`config.mk`:
```
export PLATFORM = ihp-sg13g2
export DESIGN_NAME = rvfi_reorder_buffer
export DESIGN_NICKNAME = d
export VERILOG_FILES = /design/src/rtl/rvfi_reorder_buffer.sv
export SDC_FILE = /design/constraint.sdc
export NUM_CORES = 2
export LEC_CHECK = 0
export BUFFER_PORTS_ARGS = -buffer_cell sg13g2_buf_1
export CAP_MARGIN = 10
export CORE_MARGIN = 25
export CORE_UTILIZATION = 40
export CTS_CLUSTER_DIAMETER = 50
export CTS_CLUSTER_SIZE = 7
export DETAILED_ROUTE_END_ITERATION = 7
export GPL_TIMING_DRIVEN = 0
export SLEW_MARGIN = 30
export SYNTH_ARGS = -nofsm -noshare
export SYNTH_HDL_FRONTEND = slang
export SYNTH_SLANG_ARGS = --single-unit
```
`constraint.sdc`:
```
create_clock -name clk -period 6.3 [get_ports clk]
set_clock_uncertainty 0.15 [all_clocks]
set_input_delay 0.945 -clock clk [delete_from_list [all_inputs] [get_ports clk]]
set_output_delay 0.945 -clock clk [all_outputs]
set_load 0.1 [all_outputs]
```
`src/rtl/rvfi_reorder_buffer.sv`:
```
// Reorders up to NRET out-of-order RVFI retirements per cycle by rvfi_order and
// re-emits them one per cycle in strict program order, flagging window/duplicate errors.
module rvfi_reorder_buffer #(
  parameter int unsigned XLEN  = 32,
  parameter int unsigned NRET  = 2,
  parameter int unsigned DEPTH = 8
) (
  input  logic                     clk,
  input  logic                     reset,
  input  logic [NRET-1:0]          in_valid,
  input  logic [NRET*8-1:0]        in_order,
  input  logic [NRET*32-1:0]       in_insn,
  input  logic [NRET-1:0]          in_trap,
  input  logic [NRET*XLEN-1:0]     in_mem_addr,
  input  logic [NRET*XLEN/8-1:0]   in_mem_rmask,
  input  logic [NRET*XLEN/8-1:0]   in_mem_wmask,
  input  logic [NRET*XLEN-1:0]     in_mem_rdata,
  input  logic [NRET*XLEN-1:0]     in_mem_wdata,
  output logic                     out_valid,
  output logic [7:0]               out_order,
  output logic [31:0]              out_insn,
  output logic                     out_trap,
  output logic [XLEN-1:0]          out_mem_addr,
  output logic [XLEN/8-1:0]        out_mem_rmask,
  output logic [XLEN/8-1:0]        out_mem_wmask,
  output logic [XLEN-1:0]          out_mem_rdata,
  output logic [XLEN-1:0]          out_mem_wdata,
  output logic [$clog2(DEPTH):0]   occupancy,
  output logic                     err,
  output logic [1:0]               err_cause
);

  localparam int unsigned AW = $clog2(DEPTH);
  localparam int unsigned OW = AW + 1;
  localparam int unsigned MW = XLEN / 8;

  localparam logic [1:0] CAUSE_NONE   = 2'd0;
  localparam logic [1:0] CAUSE_WINDOW = 2'd1;
  localparam logic [1:0] CAUSE_COLL   = 2'd2;
  localparam logic [1:0] CAUSE_DUP    = 2'd3;

  logic [7:0]       expected_q, expected_d;
  logic [DEPTH-1:0] valid_q, valid_d;
  logic [OW-1:0]    occ_q, occ_d;
  logic             err_q, err_d;
  logic [1:0]       cause_q, cause_d;

  logic             out_valid_q, out_valid_d;
  logic [7:0]       out_order_q, out_order_d;
  logic [31:0]      out_insn_q, out_insn_d;
  logic             out_trap_q, out_trap_d;
  logic [XLEN-1:0]  out_addr_q, out_addr_d;
  logic [MW-1:0]    out_rmask_q, out_rmask_d;
  logic [MW-1:0]    out_wmask_q, out_wmask_d;
  logic [XLEN-1:0]  out_rdata_q, out_rdata_d;
  logic [XLEN-1:0]  out_wdata_q, out_wdata_d;

  logic [7:0]       slot_order_q [DEPTH];
  logic [7:0]       slot_order_d [DEPTH];
  logic [31:0]      slot_insn_q  [DEPTH];
  logic [31:0]      slot_insn_d  [DEPTH];
  logic             slot_trap_q  [DEPTH];
  logic             slot_trap_d  [DEPTH];
  logic [XLEN-1:0]  slot_addr_q  [DEPTH];
  logic [XLEN-1:0]  slot_addr_d  [DEPTH];
  logic [MW-1:0]    slot_rmask_q [DEPTH];
  logic [MW-1:0]    slot_rmask_d [DEPTH];
  logic [MW-1:0]    slot_wmask_q [DEPTH];
  logic [MW-1:0]    slot_wmask_d [DEPTH];
  logic [XLEN-1:0]  slot_rdata_q [DEPTH];
  logic [XLEN-1:0]  slot_rdata_d [DEPTH];
  logic [XLEN-1:0]  slot_wdata_q [DEPTH];
  logic [XLEN-1:0]  slot_wdata_d [DEPTH];

  logic [AW-1:0]    exp_idx;
  logic             drain;
  logic [NRET-1:0]  in_win;
  logic [OW-1:0]    wr_cnt;
  logic [1:0]       first_cause;

  always_comb begin
    expected_d   = expected_q;
    valid_d      = valid_q;
    err_d        = err_q;
    cause_d      = cause_q;
    out_valid_d  = 1'b0;
    out_order_d  = out_order_q;
    out_insn_d   = out_insn_q;
    out_trap_d   = out_trap_q;
    out_addr_d   = out_addr_q;
    out_rmask_d  = out_rmask_q;
    out_wmask_d  = out_wmask_q;
    out_rdata_d  = out_rdata_q;
    out_wdata_d  = out_wdata_q;
    slot_order_d = slot_order_q;
    slot_insn_d  = slot_insn_q;
    slot_trap_d  = slot_trap_q;
    slot_addr_d  = slot_addr_q;
    slot_rmask_d = slot_rmask_q;
    slot_wmask_d = slot_wmask_q;
    slot_rdata_d = slot_rdata_q;
    slot_wdata_d = slot_wdata_q;
    wr_cnt       = '0;
    first_cause  = CAUSE_NONE;
    in_win       = '0;

    exp_idx = expected_q[AW-1:0];
    drain   = valid_q[exp_idx];

    // Drain clears the slot before writes are applied, so a write to the
    // drained slot (only reachable with order == expected) takes effect.
    if (drain) begin
      out_valid_d  = 1'b1;
      out_order_d  = slot_order_q[exp_idx];
      out_insn_d   = slot_insn_q[exp_idx];
      out_trap_d   = slot_trap_q[exp_idx];
      out_addr_d   = slot_addr_q[exp_idx];
      out_rmask_d  = slot_rmask_q[exp_idx];
      out_wmask_d  = slot_wmask_q[exp_idx];
      out_rdata_d  = slot_rdata_q[exp_idx];
      out_wdata_d  = slot_wdata_q[exp_idx];
      valid_d[exp_idx] = 1'b0;
      expected_d   = expected_q + 8'd1;
    end

    for (int unsigned c = 0; c < NRET; c++) begin
      in_win[c] = 8'(in_order[c*8 +: 8] - expected_q) < 8'(DEPTH);
    end

    for (int unsigned c = 0; c < NRET; c++) begin
      logic [AW-1:0] idx;
      logic          dup;
      logic [1:0]    cause_c;
      idx     = in_order[c*8 +: AW];
      dup     = 1'b0;
      cause_c = CAUSE_NONE;
      for (int unsigned k = 0; k < c; k++) begin
        if (in_valid[k] && in_win[k] && (in_order[k*8 +: AW] == idx)) dup = 1'b1;
      end
      if (in_valid[c]) begin
        if (!in_win[c]) begin
          cause_c = CAUSE_WINDOW;
        end else if (dup) begin
          cause_c = CAUSE_DUP;
        end else if (valid_q[idx] && !(drain && (idx == exp_idx))) begin
          cause_c = CAUSE_COLL;
        end else begin
          valid_d[idx]      = 1'b1;
          slot_order_d[idx] = in_order[c*8 +: 8];
          slot_insn_d[idx]  = in_insn[c*32 +: 32];
          slot_trap_d[idx]  = in_trap[c];
          slot_addr_d[idx]  = in_mem_addr[c*XLEN +: XLEN];
          slot_rmask_d[idx] = in_mem_rmask[c*MW +: MW];
          slot_wmask_d[idx] = in_mem_wmask[c*MW +: MW];
          slot_rdata_d[idx] = in_mem_rdata[c*XLEN +: XLEN];
          slot_wdata_d[idx] = in_mem_wdata[c*XLEN +: XLEN];
          wr_cnt            = wr_cnt + OW'(1);
        end
      end
      if ((first_cause == CAUSE_NONE) && (cause_c != CAUSE_NONE)) first_cause = cause_c;
    end

    occ_d = occ_q + wr_cnt - OW'(drain);

    if (!err_q && (first_cause != CAUSE_NONE)) begin
      err_d   = 1'b1;
      cause_d = first_cause;
    end
  end

  always_ff @(posedge clk) begin
    if (reset) begin
      expected_q  <= '0;
      valid_q     <= '0;
      occ_q       <= '0;
      err_q       <= 1'b0;
      cause_q     <= CAUSE_NONE;
      out_valid_q <= 1'b0;
      out_order_q <= '0;
      out_insn_q  <= '0;
      out_trap_q  <= 1'b0;
      out_addr_q  <= '0;
      out_rmask_q <= '0;
      out_wmask_q <= '0;
      out_rdata_q <= '0;
      out_wdata_q <= '0;
    end else begin
      expected_q  <= expected_d;
      valid_q     <= valid_d;
      occ_q       <= occ_d;
      err_q       <= err_d;
      cause_q     <= cause_d;
      out_valid_q <= out_valid_d;
      out_order_q <= out_order_d;
      out_insn_q  <= out_insn_d;
      out_trap_q  <= out_trap_d;
      out_addr_q  <= out_addr_d;
      out_rmask_q <= out_rmask_d;
      out_wmask_q <= out_wmask_d;
      out_rdata_q <= out_rdata_d;
      out_wdata_q <= out_wdata_d;
    end
  end

  // Slot payloads are only observable through their valid bits, so no reset.
  always_ff @(posedge clk) begin
    slot_order_q <= slot_order_d;
    slot_insn_q  <= slot_insn_d;
    slot_trap_q  <= slot_trap_d;
    slot_addr_q  <= slot_addr_d;
    slot_rmask_q <= slot_rmask_d;
    slot_wmask_q <= slot_wmask_d;
    slot_rdata_q <= slot_rdata_d;
    slot_wdata_q <= slot_wdata_d;
  end

  assign out_valid     = out_valid_q;
  assign out_order     = out_order_q;
  assign out_insn      = out_insn_q;
  assign out_trap      = out_trap_q;
  assign out_mem_addr  = out_addr_q;
  assign out_mem_rmask = out_rmask_q;
  assign out_mem_wmask = out_wmask_q;
  assign out_mem_rdata = out_rdata_q;
  assign out_mem_wdata = out_wdata_q;
  assign occupancy     = occ_q;
  assign err           = err_q;
  assign err_cause     = cause_q;

endmodule
```
### Word-level counts from Yosys, hierarchy flattened

Index checks and enable logic that the tools add are counted.

| operators by class | value |
|---|---|
| add/subtract/negate cells | 6 |
| multiply operators | 0 |
| div/mod/pow operators | 0 |
| magnitude comparators | 13 |
| equal/unequal tests | 3 |
| shifts and indexed selects | 0 |
| multiplexer cells | 150 |
| bitwise gates (word level) | 7 |
| reduce and logical (&&, ||, !) cells | 20 |

Operators with widths:

| operator | count |
|---|---|
| 256-bit two-way mux | 28 |
| 256-bit bitwise mux | 8 |
| 32-bit two-way mux | 24 |
| 64-bit two-way mux | 7 |
| 32-bit binary-select mux with 3-bit select | 4 |
| 32-bit demux with 3-bit select | 2 |
| 8-bit two-way mux | 19 |
| 32-bit bitwise mux | 4 |
| 64-bit bitwise mux | 2 |
| 8-bit demux with 3-bit select | 2 |
| 4-bit two-way mux | 10 |
| 4-bit binary-select mux with 3-bit select | 2 |
| 8-bit binary-select mux with 3-bit select | 1 |
| 4-bit demux with 3-bit select | 2 |
| 2-bit two-way mux | 9 |
| 8-bit bitwise mux | 2 |
| 8-bit by 4-bit < comparator with 1-bit output (second input constant) | 2 |
| 8-bit OR | 2 |
| 8-bit subtractor | 2 |
| 1-bit demux with 3-bit select | 5 |
| 1-bit two-way mux | 15 |
| 1-bit logical AND | 13 |
| 1-bit binary-select mux with 3-bit select | 4 |
| 4-bit >= comparator (second input constant) | 3 |
| 14 further kinds | 27 |

| word-level totals | value |
|---|---|
| flip-flop bits (word level) | 1329 |
| latch bits | 0 |
| bits in writable memories | 0 |
| memory bits (read-only) | 0 |
| input port bits | 294 |
| output and inout port bits | 153 |
| word-level logic and storage cells | 277 |
| memories | 0 |

### Depth between registers and ports, before layout

| logic depth | value |
|---|---|
| depth after elaboration | 16 |
| gate-level depth with buffers | 19 |
| depth with buffers taken out | 10 |

### Worst setup path before layout

No wires, ideal clock.

| timing | value |
|---|---|
| path type | input port to flip-flop |
| start point | in in_order[6] |
| end point | reg slot_order_q[52] (netlist bit) |
| setup time | 0.122 ns |
| arrival time | 2.699 ns |
| required time | 6.028 ns |
| setup slack | 3.329 ns |
| cell stages on the path | 16 |
| path buffers | 7 |
| cells stage by stage | buf_4 > xor2_1 > buf_4 > or4_1 > or3_1 > and4_1 > a221oi_1 > buf_8 > and2_2 > buf_8 > nand3_1 > buf_4 > buf_8 > buf_4 > mux2_1 > mux2_1 |

RTL lines:

| element | RTL line | RTL |
|---|---|---|
| start, declared | 11 | `input logic [NRET*8-1:0] in_order,` |
| end signal, assigned | 207 | `slot_order_q <= slot_order_d;` |
| end, declared | 58 | `logic [7:0] slot_order_q [DEPTH];` |

### Final worst setup path

| timing | value |
|---|---|
| start point | in in_order[6] |
| end point | reg slot_wdata_q[178] (netlist bit) |

| between the ends | value |
|---|---|
| word-level cells in the longest chain between the ends | 9 |
| elaborated cells on any way between the ends | 12 |
| those cells by class | 1 x add/sub; 1 x order compare; 8 x mux; 2 x reduce/logical |

Ends and longest elaborated chain:

| element | RTL line | RTL |
|---|---|---|
| 8-bit subtractor (*) | 127 | `in_win[c] = 8'(in_order[c*8 +: 8] - expected_q) < 8'(DEPTH);` |
| 8-bit by 4-bit < comparator with 1-bit output (*) | 127 |  |
| 256-bit two-way mux | 141 | `if (!in_win[c]) begin` |
| 256-bit two-way mux | 140 | `if (in_valid[c]) begin` |
| 256-bit bitwise mux | 156 | `slot_wdata_d[idx] = in_mem_wdata[c*XLEN +: XLEN];` |
| 256-bit two-way mux | 145 | `end else if (valid_q[idx] && !(drain && (idx == exp_idx))) begin` |
| 256-bit two-way mux | 143 | `end else if (dup) begin` |
| 256-bit two-way mux | 141 |  |
| 256-bit two-way mux (*) | 140 |  |
| end signal, assigned | 214 | `slot_wdata_q <= slot_wdata_d;` |
| end, declared | 72 | `logic [XLEN-1:0] slot_wdata_q [DEPTH];` |

Mark *: on every way between the ends. The rest lies on a longest branch, timed or not.
A chain may end at the register's enable or synchronous reset.

==> metrics.md <==
| Metric | Value |
|---|---|
| WP data required | roughly 6500 ps |
| CTS tree | built |
| Seq/Total Area, Yosys | 49.79% |
| Fmax | 0.2233 GHz |
| Int Power | 0.02121 W |
| H-Tree Level Count | 6 |
| Synth Instances | 7192 |
| Clock Power Share | 46.4% |
| Sw power | 0.004399 W |
| CP arrival | 4660 ps |
| PostCTS Resize Cnt | 0 |
| Sequential Power Share | 49.2% |
| Vias in the first global route | 63640 |
| Final Power | about 0.026 W |
| Post-route ant nets | 0 |
| Initial Utilization | 40.38% |
| Drt via density | 6.922 |
| Clk slew on worst S/H paths | approximately 20 ps |
| Port Buf Inserts | about 160 |
| Busiest grt layer | Metal2 |
| Wirelength, routed | ~500 mm |
| R2R Path End | slot_wdata_q[178] |
| Die H | 621.8 um |
| Crit path from | in_order[6] |
| Startpoint Class | primary input |
| Pre-antenna DRT Iters | 6 |
| R2R Path Start | expected_q[1] |
| DRC Markers | 0 |
| WL Metal3 | 227.5 mm |
| Core ar. | 323900 um2 |
| Die width | just over 600 um |
| Slew @ Worst Pin | 951.2 ps |
| Final Hold Fails | 0 |
| Synth cell types | 41 |
| Row cnt | 150 |
| CTS Buf Count | 330 |
| I/O pin count | 447 |
| Metal2 wire length | 203.7 mm |
| CP Max Fanout | 8 |
| Synth Warn # | 1 |
| Lkg Pwr | 11260 nW |
| Post-Route Setup TNS | 0 ps |
| Worst Setup EP | slot_wdata_q[178] |
| Initial antenna violation count | 57 |
| Avg WL per Cell | 50.99 um |
| GR Util Metal2 | between 30% and 40% |
| PwrDens | 157.5 nW/um2 |
| Final setup fails | 0 |
| R2R setup slack | ~2100 ps |
| RSZ-0062 raised after global routing | no |
| Metal4 Track Usage GR | under 10% |
| Hpwl dp | 390.7 mm |
| Clock root cell | buf_16 |
| Synthesis-stage register bit count | roughly 1300 |
| Share of post-route cells with drive strength above 1 | a little under a tenth |
| Failing checks | max-fanout violations |
| Relative slew slack | just over 60% |
| GRT Overall Usage | roughly 16% |
| Worst Hold Class | reg -> reg |
| Layout fillers | ~18000 |
| First-pass GRT wire length | 655.1 mm |
| Max Cap Viol | 0 |
| Min-delay src | slot_order_q[50] |
| CP endpoint kind | flop |
| Most frequent cells in the layout | dfrbpq_1 (1329), tiehi (1329), buf_1 (1186), mux2_1 (1131), a21oi_1 (991) |
| Netlist Area Pre-Place | 130800 um2 |
| Crit path kind | in -> reg |
| Period utilization | just over 70% |
| Via count | 67300 |
| Setup bufs post-CTS | 0 |
| Metal4 WL | 56.77 mm |
| Max-fanout violation count | 5 |
| Die footprint | approximately 390000 um2 |
| Switching share of power | 17.17% |
| Min Hold Slack | about 120 ps |
| Gate power share | between 4 and 5% |
| Routing usage on Metal3 | 26.71% |
| CTS sink cnt | 1329 |
| Max rail drop VDD | 5388 uV |
| Tap Count | 0 |
| DRT iter0 DRCs | 7543 |
| Slew Viols, Final | 0 |
| Crit path time final | 4478 ps |
| Largest net degree at the start of global routing | 17 |
| Cts hold-fix bufs | 0 |
| Worst-skew pair later-pin latency | 450 ps |
| Run status | complete, but fails checks |
| Register-to-Register Path Depth | 21 |
| Overflow after GRT | 0 |
| Mapped Avg Cell Area | 18.18 um2 |
| Area growth, synth to finish | 24.34% |
| Longest Clk Path Bufs | 4 |
| Final net count | 9848 |
| GPL Wtd Cong | 0.5322 |
[worst min path at each step]
stage	end	slack (ps)	cells after the start
2_1_floorplan	slot_order_q[17]	100	2
3_3_place_gp	slot_order_q[40]	110	1
3_5_place_dp	slot_order_q[17]	120	2
4_1_cts	slot_order_q[17]	120	2
5_1_grt	slot_order_q[8]	130	1
6_report	slot_order_q[50]	120	1
[worst max-delay path, cell delays in order]
cell and delay [ps]:
buf_4 70, buf_1 210, xor2_1 120, buf_4 110
or4_1 220, or3_1 130, and4_1 100, a221oi_1 220
buf_8 130, buf_1 220, a221oi_1 140, buf_4 130
buf_1 210, nand2b_1 170, buf_2 130, buf_4 120
buf_1 400, buf_4 260, buf_1 350, mux2_1 250
[synth_stat cells]
cell type  count  share of area (%)
mux2_1      1131                 16
a21oi_1      991                6.9
nand4_1      149                1.2
tiehi          1             0.0056
xor2_1        16               0.18
buf_8        152                2.7
nor2b_1       30               0.21
nand2_2        2              0.017
buf_4        125                1.4
and4_1         4              0.044
nor4_2         3              0.050
nand2b_2       1              0.011
xnor2_1       11               0.12
o21ai_1      190                1.3
and3_1         4              0.039
nand3b_1       3              0.029
a21o_1        10              0.097
a221oi_1      13               0.14
nor2_1       753                4.2
nor2b_2        1             0.0097
dfrbpq_1    1329                 50
a21oi_2        3              0.033
or3_1          7              0.068
and2_1       570                4.0
buf_2        155                1.1
and2_2         1             0.0083
nand2_1      186                1.0
inv_1         30               0.12
nor2_2         2              0.017
or2_1         17               0.12
inv_2          2              0.011
nand3_1       20               0.14
buf_1        484                2.7
a22oi_1      594                4.9
mux2_2         1              0.015
mux4_1         1              0.029
nor4_1         5              0.042
or4_1          4              0.044
buf_16         6               0.21
nand2b_1      24               0.17
nor3_1       161                1.1
[layout make-up]
cell class / count / area, um2 / area share [%]
antenna: 17 / 92.53 / 0.05690
buffer: 922 / 10590 / 6.513
clock buffer: 371 / 16220 / 9.974
clock inverter: 112 / 791.1 / 0.4865
inverter: 32 / 177.8 / 0.1093
multi-input combinational: 4908 / 54900 / 33.76
sequential: 1329 / 65110 / 40.04
tie: 1329 / 9645 / 5.931
timing repair buffer: 702 / 5095 / 3.133
[state kept, by name, indices dropped and copies added (netlist names), 32 cells and up]
name / count
slot_addr_q: 256
slot_insn_q: 256
slot_rdata_q: 256
slot_wdata_q: 256
slot_order_q: 64
out_insn: 32
out_mem_addr: 32
out_mem_rdata: 32
out_mem_wdata: 32
slot_rmask_q: 32
slot_wmask_q: 32
[kinds of logic (layout without fill, tap and decap cells)]
group / Yosys count / count (layout) / synth area share (%)
XOR/XNOR: 27 / 27 / 0.2997
multiplexers: 1133 / 1133 / 15.74
AND/OR/NAND/NOR: 1947 / 1947 / 12.53
other: 1 / 1346 / 0.005550
buffers and inverters: 954 / 2139 / 8.235
flip-flops: 1329 / 1329 / 49.79
AO/OA/AOI/OAI: 1801 / 1801 / 13.40
[power by group through the flow]
stage	Combinational, W	Clock, W	Sequential, W
final	0.00113	0.0119	0.0126
after detailed placement	0.00107	0	0.0127
after global routing	0.00123	0.0122	0.0126
after floorplan	0.000845	0	0.0126
after global placement	0.00103	0	0.0127
after CTS	0.00109	0.0118	0.0126
[metrics by stage]
stage          area, um2  instances  worst slack [ps]  utilization [%]
2_1_floorplan     140400       8520              3329                -
3_3_place_gp      141600       8681              2853            43.72
3_5_place_dp      145500       9222              1492            44.93
4_1_cts           162500       9705              2082            50.18
5_1_grt           162600       9715              1886            50.20
6_report          162600       9722              1822            50.21
[metal layers]
metal | share of wire, % | up-vias
Metal3 | 46 | 4857
Metal5 | 1.6 | -
Metal2 | 41 | 32110
Metal4 | 11 | 402
Metal1 | - | 29930
Power figures use the tool's default switching activity.
